[config.mk]
export PLATFORM = asap7
export DESIGN_NAME = dmem_port_arbiter
export DESIGN_NICKNAME = d
export VERILOG_FILES = /design/src/rtl/riscv_pkg.sv /design/src/rtl/sat_counter.sv /design/src/rtl/dmem_port_arbiter.sv
export SDC_FILE = /design/constraint.sdc
export NUM_CORES = 1
export LEC_CHECK = 0
export BUFFER_PORTS_ARGS = -buffer_cell BUFx2_ASAP7_75t_R
export CAP_MARGIN = 10
export CORE_MARGIN = 1.2
export CORE_UTILIZATION = 50
export CORNER = TC
export CTS_BUF_LIST = BUFx4_ASAP7_75t_R BUFx8_ASAP7_75t_R BUFx16f_ASAP7_75t_R
export DETAILED_ROUTE_END_ITERATION = 7
export PLACE_DENSITY = 0.95
export SETUP_SLACK_MARGIN = 15.0
export SYNTH_ARGS = -nofsm -noshare
export SYNTH_HDL_FRONTEND = slang
export SYNTH_HIERARCHICAL = 1
export SYNTH_MINIMUM_KEEP_SIZE = 0
export SYNTH_SLANG_ARGS = --single-unit
[constraint.sdc]
# times in ps, capacitances in fF
create_clock -name clk_i -period 540 [get_ports clk_i]
set_input_delay 0 -clock clk_i [delete_from_list [all_inputs] [get_ports clk_i]]
set_output_delay 0 -clock clk_i [all_outputs]
set_load 2 [all_outputs]
[src/rtl/riscv_pkg.sv]
// riscv_pkg: core-wide width plus data-memory request and arbiter state types
package riscv_pkg;
  localparam int XLEN = 32;
  typedef struct packed {
    logic [3:0]      we;
    logic [XLEN-1:0] addr;
    logic [XLEN-1:0] wdata;
  } dmem_req_t;
  typedef enum logic {ARB_IDLE, ARB_B_PEND} arb_state_e;
endpackage

[src/rtl/sat_counter.sv]
// sat_counter: counts cycles with inc high, saturating at all-ones (clk_i, rstn_i, inc in; cnt out)
module sat_counter #(
  parameter int Width = 32
) (
  input  logic             clk_i,
  input  logic             rstn_i,
  input  logic             inc,
  output logic [Width-1:0] cnt
);
  always_ff @(posedge clk_i or negedge rstn_i)
    if (!rstn_i) cnt <= '0;
    else if (inc && !(&cnt)) cnt <= cnt + Width'(1);
endmodule

[src/rtl/dmem_port_arbiter.sv]
// dmem_port_arbiter: serialises lane A then lane B onto one dmem port (lane req/ready in/out, lane rsp out, dmem port, stall_o, conflict_cnt_o)
module dmem_port_arbiter
  import riscv_pkg::*;
#(
  parameter int CntWidth = 32
) (
  input  logic                clk_i,
  input  logic                rstn_i,
  input  logic                flush_i,
  input  logic                req_a_valid_i,
  input  logic [3:0]          req_a_we_i,
  input  logic [XLEN-1:0]     req_a_addr_i,
  input  logic [XLEN-1:0]     req_a_wdata_i,
  output logic                req_a_ready_o,
  input  logic                req_b_valid_i,
  input  logic [3:0]          req_b_we_i,
  input  logic [XLEN-1:0]     req_b_addr_i,
  input  logic [XLEN-1:0]     req_b_wdata_i,
  output logic                req_b_ready_o,
  output logic                rsp_a_valid_o,
  output logic [XLEN-1:0]     rsp_a_rdata_o,
  output logic                rsp_b_valid_o,
  output logic [XLEN-1:0]     rsp_b_rdata_o,
  output logic                stall_o,
  output logic [XLEN-1:0]     dmem_addr_o,
  output logic [XLEN-1:0]     dmem_wdata_o,
  output logic [3:0]          dmem_we_o,
  output logic                dmem_re_o,
  input  logic [XLEN-1:0]     dmem_rdata_i,
  output logic [CntWidth-1:0] conflict_cnt_o
);
  arb_state_e      state_q, state_d;
  dmem_req_t       req_a, req_b, req_sel;
  logic            sel_a, sel_b, rd_q, lane_q;
  logic [XLEN-1:0] hold_a_q, hold_b_q;
  assign req_a = '{we: req_a_we_i, addr: req_a_addr_i, wdata: req_a_wdata_i};
  assign req_b = '{we: req_b_we_i, addr: req_b_addr_i, wdata: req_b_wdata_i};
  always_comb begin
    sel_a   = !flush_i && state_q == ARB_IDLE && req_a_valid_i;
    sel_b   = !flush_i && req_b_valid_i && (state_q == ARB_B_PEND || !req_a_valid_i);
    stall_o = sel_a && req_b_valid_i;
    state_d = stall_o ? ARB_B_PEND : ARB_IDLE;
    req_sel = sel_a ? req_a : sel_b ? req_b : '0;
  end
  assign req_a_ready_o = sel_a;
  assign req_b_ready_o = sel_b;
  assign dmem_addr_o   = req_sel.addr;
  assign dmem_wdata_o  = req_sel.wdata;
  assign dmem_we_o     = req_sel.we;
  assign dmem_re_o     = (sel_a || sel_b) && req_sel.we == 4'h0;
  assign rsp_a_valid_o = rd_q && !lane_q;
  assign rsp_b_valid_o = rd_q && lane_q;
  assign rsp_a_rdata_o = rsp_a_valid_o ? dmem_rdata_i : hold_a_q;
  assign rsp_b_rdata_o = rsp_b_valid_o ? dmem_rdata_i : hold_b_q;
  always_ff @(posedge clk_i or negedge rstn_i)
    if (!rstn_i) begin
      state_q  <= ARB_IDLE;
      rd_q     <= 1'b0;
      lane_q   <= 1'b0;
      hold_a_q <= '0;
      hold_b_q <= '0;
    end else begin
      state_q <= state_d;
      rd_q    <= dmem_re_o;
      lane_q  <= sel_b;
      if (rsp_a_valid_o) hold_a_q <= dmem_rdata_i;
      if (rsp_b_valid_o) hold_b_q <= dmem_rdata_i;
    end
  sat_counter #(.Width(CntWidth)) u_conflict_cnt (
    .clk_i (clk_i),
    .rstn_i(rstn_i),
    .inc   (stall_o),
    .cnt   (conflict_cnt_o)
  );
endmodule

Word level (Yosys, flattened, before mapping) --
Cells that the tools add are included.
Word-level totals: bits of input ports 173, flip-flop bits (word level) 99, word-level logic and storage cells 30
Cells by class: add/sub/neg operators 1, reductions and logical operators 17, bitwise operators 1, multiplexer cells 5
Operators by type and width (number):
- 68-bit two-way mux | 2
- 32-bit two-way mux | 2
- 32-bit by 1-bit adder with 32-bit output, second input constant | 1
- 32-bit AND reduction | 1
- 1-bit logical AND | 9
- 1-bit zero test | 4
- 4-bit zero test | 1
- 1-bit logical OR | 2
- 1-bit two-way mux | 1
- 1-bit inverter | 1

Depth between registers and ports, before layout --
Gate-level depths: netlist of run 1.
word-level depth 7, mapped depth 8

Cells and area by module --
The synthesis of run 1 kept the hierarchy.
Modules (own cells, without submodules):
- dmem_port_arbiter | area an instance 52.780 sq um, instances 1, cells each 357, seq. area each 25.398 sq um
- sat_counter | area an instance 25.952 sq um, instances 1, cells each 173, seq. area each 12.131 sq um

Worst setup path before layout of run 1 --
Ideal clock, no wire load.
kind register to register, from reg state_q, to reg u_conflict_cnt.cnt[29], required time 521.1 ps, data arrival time 343.7 ps, buffers on the path 1, cell stages (with the launch flop) 9, path slack 177.4 ps, period minus slack after synthesis 362.6 ps, cell sequence DFFASRHQNx1 AND2x2 BUFx2 AND3x1 INVx1 OR4x1 OR3x1 OR4x1 XNOR2x2
On the way: word-level cells in the longest chain between the ends 5
Ends and longest elaborated chain:
- from (decl) | line dmem_port_arbiter.sv:32 | arb_state_e state_q, state_d;
- from (signal assigned) | line dmem_port_arbiter.sv:63 | state_q <= state_d;
- 1-bit inverter | line dmem_port_arbiter.sv:39 | sel_a = !flush_i && state_q == ARB_IDLE && req_a_valid_i;
- 1-bit logical AND (2 in series) | line dmem_port_arbiter.sv:39
- 1-bit logical AND | line dmem_port_arbiter.sv:41 | stall_o = sel_a && req_b_valid_i;
- net stall_o | line dmem_port_arbiter.sv:24 | output logic stall_o,
- 1-bit logical AND | line sat_counter.sv:12 | else if (inc && !(&cnt)) cnt <= cnt + Width'(1);
- to (signal assigned) | line sat_counter.sv:12
- to (decl) | line sat_counter.sv:8 | output logic [Width-1:0] cnt
The timed path passes the listed nets, and every way through them passes these cells. A chain may end at the register's enable or synchronous reset.

Worst setup path in the final report of run 1 --
from reg rd_q, to out rsp_b_rdata_o[18]
On the way: word-level cells in the longest chain between the ends 2
Ends and longest elaborated chain:
- from (decl) | line dmem_port_arbiter.sv:34 | logic sel_a, sel_b, rd_q, lane_q;
- from (signal assigned) | line dmem_port_arbiter.sv:64 | rd_q <= dmem_re_o;
- 1-bit logical AND | line dmem_port_arbiter.sv:52 | assign rsp_b_valid_o = rd_q && lane_q;
- 32-bit two-way mux
- to (decl) | line dmem_port_arbiter.sv:23 | output logic [XLEN-1:0] rsp_b_rdata_o,
Every way passes these cells.

==> results of run 1 <==
## power by group through the flow
stage               clock (mW)  sequential, mW  combinational [mW]
floorplan                    0           0.276               0.164
global placement             0           0.278               0.263
detailed placement           0           0.279               0.266
CTS                      0.121           0.273               0.297
global route             0.128           0.275               0.314
finish                   0.121           0.274               0.301
## routing by layer
metal  wire (µm)  share of wire  up-vias  GRT usage
M1             -              -     2829          -
M6             1        0.00035        0          0
M2           698           0.24     4149      0.263
M5           322           0.11        4      0.107
M4           516           0.18      218     0.0863
M3          1330           0.46     1022      0.298
M7             0              0        -          0
## cell usage in the layout, fill, tap and decap left out, types with 10 or more instances in the layout
master and instances:
BUFx2 452, AO32x1 26, TIEHIx1 99, DFFASRHQNx1 99, XNOR2x1 10, INVx1 66, OA21x2 72, OR3x1 41
AND3x1 11, AO32x2 39, OR4x1 13, NAND2x1 32, NOR2x1 15
## final cells by class
class	count	area, µm²	share of cell area
sequential	99	37.5	0.319
multi-input combinational	317	34.2	0.291
timing repair buffer	461	33.9	0.288
tie	99	4.33	0.0368
inverter	72	3.24	0.0275
tap	90	2.62	0.0223
clock buffer	10	1.09	0.00929
clock inverter	6	0.802	0.00681
## synth_stat cells, types with 8 or more instances
cell type,instances,share of area
DFFASRHQNx1,99,0.48
OA21x2,72,0.093
INVx1,66,0.037
OR3x1,41,0.046
AO32x2,39,0.065
NAND2x1,32,0.036
BUFx2,28,0.026
AO32x1,26,0.039
NOR2x1,15,0.017
OR4x1,13,0.017
AND3x1,11,0.012
XNOR2x1,10,0.022
XNOR2x2,9,0.018
AOI21x1,8,0.012
## registers in the layout (all words and copies together) (netlist names)
name                count
hold_a_q               32
rd_q                    1
state_q                 1
lane_q                  1
u_conflict_cnt/cnt     32
hold_b_q               32
## logic make-up after synthesis
group / count (synthesis)
AO/OA/AOI/OAI: 150
AND/OR/NAND/NOR: 148
buffers and inverters: 112
flip-flops: 99
XOR/XNOR: 19
other: 2
## stage by stage
stage / utilization / hold WS (ps) / setup slack (ps) / cells / instance area [µm²]
5_1_grt: 0.777 / 2.11 / 86.4 / 1154 / 118
3_5_place_dp: 0.710 / 30.1 / 169 / 1026 / 108
6_report: 0.777 / 3.50 / 103 / 1154 / 118
2_1_floorplan: - / -21.2 / 177 / 627 / 83.0
3_3_place_gp: 0.710 / 29.8 / 175 / 1026 / 108
4_1_cts: 0.777 / 1.68 / 110 / 1154 / 118
## path summary, 6_finish.rpt
| kind | end | slack [ps] | cells past startpoint |
|---|---|---|---|
| worst max-delay path | rsp_b_rdata_o[18] | 103 | 6 |
| worst min-delay path | u_conflict_cnt/cnt[13] | 3 | 5 |
| worst max register to register | u_conflict_cnt/cnt[30] | 157 | 5 |
| worst min register to register | u_conflict_cnt/cnt[4] | 63 | 1 |
| max in group asynchronous | hold_a_q[24] | 489 | 5 |
| min in group clk_i | hold_b_q[20] | 4 | 5 |
## worst reg2reg max path, stage delays in order, from the launching register on
cell	delay (ps)
DFFASRHQNx1	76
OR5x1	79
OR4x1	62
OA31x2	69
AND5x1	50
XNOR2x2	30
==> metrics.md, run 1 <==
| Metric | Value |
|---|---|
| CTS buffer count | 9 |
| Setup_tns | 0 ps |
| Warnings, synthesis | 33 |
| Drt total wl | 2870 µm |
| Crit path required time | 540 ps |
| Peak VDD IR | 1920 µV |
| CP dominant cell by count | BUFx3 |
| Routability cong. | 0.668 |
| Slew Viols, Final | 0 |
| Final Power | 0.696 mW |
| Share of cells above drive strength 1 | 0.591 |
| Synthesized flop and latch total | 99 |
| Vias | 8222 |
| Buf+Inv Stages, Crit Path | 3 |
| Gate power share | 0.433 |
| Fillers | 651 |
| Power per cell area | 5910 nW/µm² |
| Clock Sinks | 99 |
| Status | finished clean |
| Vias per cell | 7.12 |
| Max-slew headroom | 0.232 |
| Leak Pwr | 90.8 nW |
| Mapped Cells | 530 |
| Drc violations | 0 |
| CP startpoint | rd_q |
| Total iterations of the first detailed-routing run | 4 |
| Maximum fanout along the worst path | 50 |
| Kind of critical path | flip-flop to primary output |
| Post-layout net count | 1232 |
| Main combinational cell family by area after synthesis | compound AO/OA/AOI/OAI gates |
| Area of the core | 152 µm² |
| First DRT Iteration DRCs | 255 |
| Psw | 0.248 mW |
| Std cell rows | 45 |
| Crit-path slowest cell | OR2x2 |
| Post-synthesis sequential area ratio | 0.477 |
| Worst setup SP type | flip-flop |
| RSZ-0062 raised after global routing | false |
| Total congestion overflow | 0 |
| Adder-Cell Fraction of Synth Area | 0 |
| Latest clock arrival within the worst-skew pair | 67 ps |
| Post-DP HPWL | 2130 µm |
| Synth cell types | 32 |
| Internal | 0.448 mW |
| Hold-fix buffers, CTS | 112 |
| Post-synthesis simple-gate area fraction | 0.177 |
| Maxcap violations | 0 |
| Synthesis-to-finish area growth | 49.5% |
| Endpoint class of the critical path | primary output |
| Clk pwr share | 0.174 |
| Max Clock Freq | 2290 MHz |
| Post-route ant nets | 0 |
| H-tree Lvls | 3 |
| Syn avg cell area | 0.149 µm² |
| CP peak stage delay | 121 ps |
| Global-route wire length before repair | 4270 µm |
| Sw frac | 0.357 |
| CTS tree | done |
| Die width | 14.9 µm |
| Final period util | 0.809 |
| Overall routing resource usage | 0.152 |
| Worst Path Arrival | 437 ps |
| Cell family with most CP delay | buffers and inverters |
| Die Area | 223 µm² |
| Clock skew | 5.11 ps |
| Xor/xnor share of the synthesized area | 0.0406 |
| Fin. Hold Viols | 0 |
| Largest net degree at the start of global routing | 71 |
| PortBufs | 342 |
| Root Buffer | BUFx4 |
| Vias in the first global route | 7691 |
| Initial core utilization | 0.519 |
| Reg-to-Reg Start | u_conflict_cnt/cnt[4] |
| Sequential power share | 0.393 |
| Ordered list of cells on the worst path | BUFx3 > OR2x2 > BUFx3 > NAND2x1 > OA21x2 > BUFx2 |
| Worst hold path type | input pin to async pin |
| I/O pin cnt | 343 |
| DIE HEIGHT | 14.9 µm |
| Final min period | 437 ps |
| Compound-cell area share of the yosys netlist | 0.217 |
| Post-CTS Setup Bufs | 0 |
| Endpoints failing setup | 0 |
| ANT cells | 0 |
| Tightest Pin Transition | 246 ps |
| Synth Flop Type | DFFASRHQNx1 |
| Ys async rst share | 1.00 |
| Wirelength per Cell | 2.48 µm |
| Longest Clk Path Bufs | 2 |
| Mapped cell area | 78.7 µm² |
| Worst-path clk slew | 31 ps |
Power figures use the tool's default switching activity.
==> inputs of run 2 (changes only) <==
--- a/config.mk
+++ b/config.mk
@@ -8,11 +8,11 @@
 export BUFFER_PORTS_ARGS = -buffer_cell BUFx2_ASAP7_75t_R
 export CAP_MARGIN = 10
 export CORE_MARGIN = 1.2
-export CORE_UTILIZATION = 50
+export CORE_UTILIZATION = 42
 export CORNER = TC
 export CTS_BUF_LIST = BUFx4_ASAP7_75t_R BUFx8_ASAP7_75t_R BUFx16f_ASAP7_75t_R
 export DETAILED_ROUTE_END_ITERATION = 7
-export PLACE_DENSITY = 0.95
+export PLACE_DENSITY = 0.89
 export SETUP_SLACK_MARGIN = 15.0
 export SYNTH_ARGS = -nofsm -noshare
 export SYNTH_HDL_FRONTEND = slang
==> constraint.sdc (replaced) <==
# times in ps, capacitances in fF
create_clock -name clk_i -period 370 [get_ports clk_i]
set_input_delay 0 -clock clk_i [delete_from_list [all_inputs] [get_ports clk_i]]
set_output_delay 0 -clock clk_i [all_outputs]
set_load 2 [all_outputs]
==> metrics.md, run 2 (synthesis gave the netlist of run 1 again) <==
| Metric | Value |
|---|---|
| CTS buffer count | 9 (unchanged) |
| H-tree Lvls | 3 (unchanged) |
| Wirelength per Cell | 2.29 µm (-7.8%) |
| Die width | 16.1 µm (+7.6%) |
| Share of cells above drive strength 1 | 0.597 (+0.00549) |
| PnR worst setup slack | 26.8 ps (-76.3 ps) |
| Global-route wire length before repair | 4100 µm (-4.0%) |
| Area of the core | 184 µm² (+21%) |
| Peak VDD IR | 3260 µV (+70%) |
| Maximum fanout along the worst path | 51 (+2.0%) |
| Register Area | 37.5 µm² (unchanged) |
| Synthesis-to-finish area growth | 51.4% |
| RSZ-0062 raised after global routing | false |
| Slew Viols, Final | 0 (unchanged) |
| Multi-input gate area | 34.2 µm² (about the same) |
| First DRT Iteration DRCs | 231 (-9.4%) |
| Fin. Hold Viols | 0 (unchanged) |
| Clock Sinks | 99 (unchanged) |
| Status | finished clean |
| Initial core utilization | 0.429 (-0.0909) |
| Hold Path Stages | 5 |
| Die Area | 259 µm² (+16%) |
| Post-layout net count | 1245 (+1.1%) |
| Hold path startpoint | dmem_rdata_i[7] |
| Endpoint class of the critical path | primary output |
| Commonest non-fill, non-tap cell in the layout | BUFx2 |
| Worst Hold Path EP | hold_b_q[7] |
| Maxcap violations | 0 (unchanged) |
| Crit path required time | 370 ps (-170 ps) |
| Worst hold path type | input pin to flip-flop |
| Post-DP HPWL | 2040 µm (-4.4%) |
| Vias per cell | 6.87 (-3.5%) |
| Design Area, Final | 119 µm² (+1.3%) |
| Kind of critical path | flip-flop to primary output |
| I/O pin cnt | 343 (unchanged) |
| Reg-to-Reg Start | u_conflict_cnt/cnt[6] |
| Latest clock arrival within the worst-skew pair | 67 ps (about the same) |
| Max-slew headroom | 0.301 (+0.0688) |
| R2R depth | 6 (+1) |
| Final period util | 0.927 |
| Tightest Pin Transition | 224 ps (-22.0 ps) |
| R2r endpoint | u_conflict_cnt/cnt[18] |
| DP Worst Slack | 38.2 ps (-131 ps) |
| Worst hold slack | 4.83 ps (+1.33 ps) |
| Total iterations of the first detailed-routing run | 4 (unchanged) |
| Power per cell area | 8520 nW/µm² (+44%) |
| CTS tree | done |
| Dpl cell area | 109 µm² (+1.3%) |
| Vias | 8083 (-1.7%) |
| ANT cells | 0 (unchanged) |
| Finished Layout Cells | 1176 (+1.9%) |
| Commonest non-fill, non-tap cells in the layout | BUFx2 (456), DFFASRHQNx1 (99), TIEHIx1 (99), OA21x2 (72), INVx1 (66) |
| Setup_tns | 0 ps (unchanged) |
| Longest Clk Path Bufs | 2 (unchanged) |
| Internal reg-to-reg setup slack | 29 ps (-128 ps) |
| Clock skew | 4.59 ps (-0.527 ps) |
| PortBufs | 342 (unchanged) |
| Largest net degree at the start of global routing | 72 (+1.4%) |
| DIE HEIGHT | 16.1 µm (+7.6%) |
| Fillers | 864 (+33%) |
| Routability cong. | 0.600 (-10%) |
| Std cell rows | 50 (+11%) |
| Total congestion overflow | 0 (unchanged) |
| Leak Pwr | 93.3 nW (+2.8%) |
| Max Clock Freq | 2910 MHz |
| Largest regs | hold_a_q: 32 flops, hold_b_q: 32 flops, u_conflict_cnt/cnt: 32 flops |
| Post-CTS Setup Bufs | 0 (unchanged) |
| Worst-path clk slew | 30 ps (about the same) |
| Endpoints failing setup | 0 (unchanged) |
| Post-route ant nets | 0 (unchanged) |
| Drc violations | 0 (unchanged) |
| Worst setup SP type | flip-flop |
| Final min period | 343 ps |
| Vias in the first global route | 7675 (-0.21%) |
| Worst Path Arrival | 343 ps (-94 ps) |
| Drt total wl | 2690 µm (-6.1%) |
| Root Buffer | BUFx4 |
| Overall routing resource usage | 0.124 (-0.0287) |
| Placed Instances | 1046 (+1.9%) |
[run 2: changes by cell type in the layout (fill, tap and decap cells not counted)]
cell | previous run | this run
AND3x1 | 11 | 10
CKINVDCx5p33 | 0 | 1
BUFx2 | 452 | 456
CKINVDCx6p67 | 1 | 0
AND3x2 | 7 | 8
BUFx6f | 1 | 4
INVx3 | 0 | 1
BUFx3 | 7 | 12
INVx2 | 7 | 6
BUFx4f | 0 | 2
INVx4 | 2 | 0
[run 2: area by class of cell]
| cell class | count | share of cell area |
|---|---|---|
| clock inverter | 4 | 0.00514 |
| clock buffer | 11 | 0.0106 |
| multi-input combinational | 317 | 0.287 |
| timing repair buffer | 474 | 0.294 |
| tap | 100 | 0.0245 |
| sequential | 99 | 0.315 |
| inverter | 72 | 0.0271 |
| tie | 99 | 0.0363 |
[run 2: per-stage QoR]
stage	power, mW	util
finish	1.02	0.649
global route	1.05	0.649
CTS	1.01	0.649
detailed placement	0.800	0.593
global placement	0.793	0.593
floorplan	0.643	-
[run 2: critical path: stages (launching register included)]
cell and delay [ps]:
DFFASRHQNx1 66, BUFx3 28, NAND2x2 18, AND3x1 32
BUFx4f 42, AO32x2 50, BUFx2 24
[run 2: worst max path at each step]
stage                                      from                      to  cells after the start
after detailed placement  u_conflict_cnt/cnt[6]  u_conflict_cnt/cnt[18]                      6
after floorplan                         state_q  u_conflict_cnt/cnt[29]                      8
after CTS                               state_q         dmem_addr_o[23]                      6
final                                   state_q         dmem_addr_o[23]                      6
after global placement    u_conflict_cnt/cnt[4]  u_conflict_cnt/cnt[18]                      6
after global routing                    state_q         dmem_addr_o[21]                      6
[run 2: repair_timing]
item | CTS | global route
hold buffers | 115 | 0
endpoints found under the hold margin | 117 | 0
endpoints found under the setup margin | 0 | 33
gates resized for setup | 0 | 4
[run 2: metal layers]
| metal | track usage | vias to the layer above | routed length, µm |
|---|---|---|---|
| M2 | 0.240 | 4228 | 770 |
| M5 | 0.0553 | 0 | 198 |
| M4 | 0.0689 | 178 | 457 |
| M7 | 0 | - | 0 |
| M6 | 0 | 0 | 0 |
| M3 | 0.244 | 822 | 1270 |
| M1 | - | 2855 | - |
[run 2: where the power goes]
| part | switching, mW | leakage (nW) | internal, mW |
|---|---|---|---|
| Clock | 0.108 | 2.05 | 0.0689 |
| Sequential | 0.0337 | 17.4 | 0.365 |
| Combinational | 0.211 | 73.9 | 0.229 |
| Total | 0.353 | 93.3 | 0.663 |
==> inputs of run 3 (changes only) <==
--- a/config.mk
+++ b/config.mk
@@ -7,6 +7,7 @@
 export LEC_CHECK = 0
 export BUFFER_PORTS_ARGS = -buffer_cell BUFx2_ASAP7_75t_R
 export CAP_MARGIN = 10
+export CORE_ASPECT_RATIO = 0.9
 export CORE_MARGIN = 1.2
 export CORE_UTILIZATION = 42
 export CORNER = TC
==> metrics.md, run 3 (synthesis gave the netlist of run 1 again) <==
| Metric | Value |
|---|---|
| Longest Clk Path Bufs | 2 (unchanged) |
| RSZ-0062 raised after global routing | false |
| Final period util | 0.938 (+0.0107) |
| Slew Viols, Final | 0 (unchanged) |
| Die width | 16.8 µm (+4.6%) |
| Kind of critical path | flip-flop to flip-flop |
| CTS tree | done |
| Largest regs | hold_a_q: 32 flops, hold_b_q: 32 flops, u_conflict_cnt/cnt: 32 flops |
| Overall routing resource usage | 0.117 (-0.00644) |
| DP Worst Slack | 25.2 ps (-13.0 ps) |
| Largest net degree at the start of global routing | 71 (-1.4%) |
| Post-CTS sizing | 0 (unchanged) |
| Worst Path Arrival | 398 ps (+55 ps) |
| Final min period | 347 ps (+3.97 ps) |
| Max-slew headroom | 0.280 (-0.0213) |
| Clk pwr share | 0.158 (-0.017) |
| Setup_tns | 0 ps (unchanged) |
| Peak VDD IR | 3010 µV (-7.5%) |
| Design Area, Final | 119 µm² (-0.58%) |
| Worst hold path type | input pin to flip-flop |
| Global-route wire length before repair | 3870 µm (-5.5%) |
| Vias in the first global route | 7469 (-2.7%) |
| Final Power | 0.994 mW (-2.2%) |
| Crit path required time | 421 ps (+51 ps) |
| Wirelength per Cell | 2.21 µm (-3.5%) |
| First DRT Iteration DRCs | 166 (-28%) |
| Area of the core | 182 µm² (-0.78%) |
| Sequential power share | 0.401 (+0.008) |
| Total congestion overflow | 0 (unchanged) |
| Maximum fanout along the worst path | 15 (-71%) |
| Fin. Hold Viols | 0 (unchanged) |
| Power per cell area | 8380 nW/µm² (-1.6%) |
| Post-CTS Setup Bufs | 0 (unchanged) |
| Clock skew | 4.91 ps (+0.322 ps) |
| PnR worst setup slack | 22.9 ps (-3.97 ps) |
| Routability cong. | 0.604 (+0.68%) |
| Worst setup SP type | flip-flop |
| Share of cells above drive strength 1 | 0.596 (about the same) |
| Max Clock Freq | 2880 MHz (-1.1%) |
| Gate power share | 0.441 (+0.008) |
| Post-layout net count | 1245 (unchanged) |
| Latest clock arrival within the worst-skew pair | 66 ps (about the same) |
| Worst-path clk slew | 29 ps (-2 ps) |
| I/O pin cnt | 343 (unchanged) |
| Root Buffer | BUFx4 |
| Synthesis-to-finish area growth | 50.6% |
| Std cell rows | 47 (-6.0%) |
| Vias per cell | 6.79 (-1.3%) |
| Dpl cell area | 109 µm² (-0.11%) |
| Placed Instances | 1040 (-0.57%) |
| Clock Sinks | 99 (unchanged) |
| Leak Pwr | 93.0 nW (-0.35%) |
| Endpoints failing setup | 0 (unchanged) |
| Total iterations of the first detailed-routing run | 4 (unchanged) |
| DIE HEIGHT | 15.4 µm (-4.4%) |
| Die Area | 259 µm² (about the same) |
| Maxcap violations | 0 (unchanged) |
| Endpoint class of the critical path | flip-flop |
| Drc violations | 0 (unchanged) |
| H-tree Lvls | 3 (unchanged) |
| Drt total wl | 2580 µm (-4.0%) |
| Commonest non-fill, non-tap cell in the layout | BUFx2 |
| Tightest Pin Transition | 231 ps (+6.81 ps) |
| Post-DP HPWL | 1920 µm (-5.7%) |
| Vias | 7933 (-1.9%) |
| PortBufs | 342 (unchanged) |
| Psw | 0.345 mW (-2.2%) |
| CTS buffer count | 9 (unchanged) |
| ANT cells | 0 (unchanged) |
| Internal | 0.648 mW (-2.2%) |
| Initial core utilization | 0.432 (+0.00336) |
| Status | finished clean |
| Sw frac | 0.347 (about the same) |
| Worst hold slack | 4.84 ps (+0.0115 ps) |
| Final Util | 0.650 (+0.00133) |
| Commonest non-fill, non-tap cells in the layout | BUFx2 (456), DFFASRHQNx1 (99), TIEHIx1 (99), OA21x2 (72), INVx1 (66) |
| Post-route ant nets | 0 (unchanged) |
| Hold-fix buffers, CTS | 115 (unchanged) |
| Finished Layout Cells | 1169 (-0.60%) |
[run 3: power groups by stage]
stage / Sequential (mW) / Clock [mW] / Combinational (mW)
6_report: 0.399 / 0.157 / 0.438
5_1_grt: 0.402 / 0.166 / 0.458
4_1_cts: 0.398 / 0.159 / 0.434
3_5_place_dp: 0.407 / 0 / 0.390
3_3_place_gp: 0.405 / 0 / 0.387
2_1_floorplan: 0.403 / 0 / 0.239
[run 3: worst paths after layout]
| check | end | slack [ps] | depth (start not counted) | start |
|---|---|---|---|---|
| worst min register to register | u_conflict_cnt/cnt[2] | 62 | 1 | u_conflict_cnt/cnt[2] |
| min in group asynchronous | hold_a_q[9] | 19 | 6 | rstn_i |
| worst min-delay path | state_q | 5 | 4 | req_a_valid_i |
| worst max-delay path | u_conflict_cnt/cnt[2] | 23 | 6 | u_conflict_cnt/cnt[4] |
| max in group asynchronous | u_conflict_cnt/cnt[20] | 284 | 5 | rstn_i |
| worst max register to register | u_conflict_cnt/cnt[2] | 23 | 6 | u_conflict_cnt/cnt[4] |
[run 3: layout make-up]
| cell class | instances | area, µm² |
|---|---|---|
| Tie cell | 99 | 4.33 |
| Sequential cell | 99 | 37.5 |
| Clock buffer | 10 | 1.02 |
| Inverter | 72 | 3.24 |
| Fill cell | 845 | 63.7 |
| Timing Repair Buffer | 474 | 35.1 |
| Multi-Input combinational cell | 317 | 34.2 |
| Clock inverter | 4 | 0.350 |
| Tap cell | 94 | 2.74 |
[run 3: critical path: stages, from the launching register on]
cell and delay, ps:
DFFASRHQNx1 76, OR5x1 64, OR4x1 55, OA31x2 52, BUFx6f 37, AND3x2 26
XNOR2x1 13
[run 3: per-layer routing]
metal / vias to the layer above / track usage / wire [µm]
M7: - / 0 / 0
M6: 0 / 0 / 0
M5: 4 / 0.0488 / 203
M4: 197 / 0.0729 / 489
M3: 887 / 0.218 / 1150
M2: 3990 / 0.239 / 741
M1: 2855 / - / -
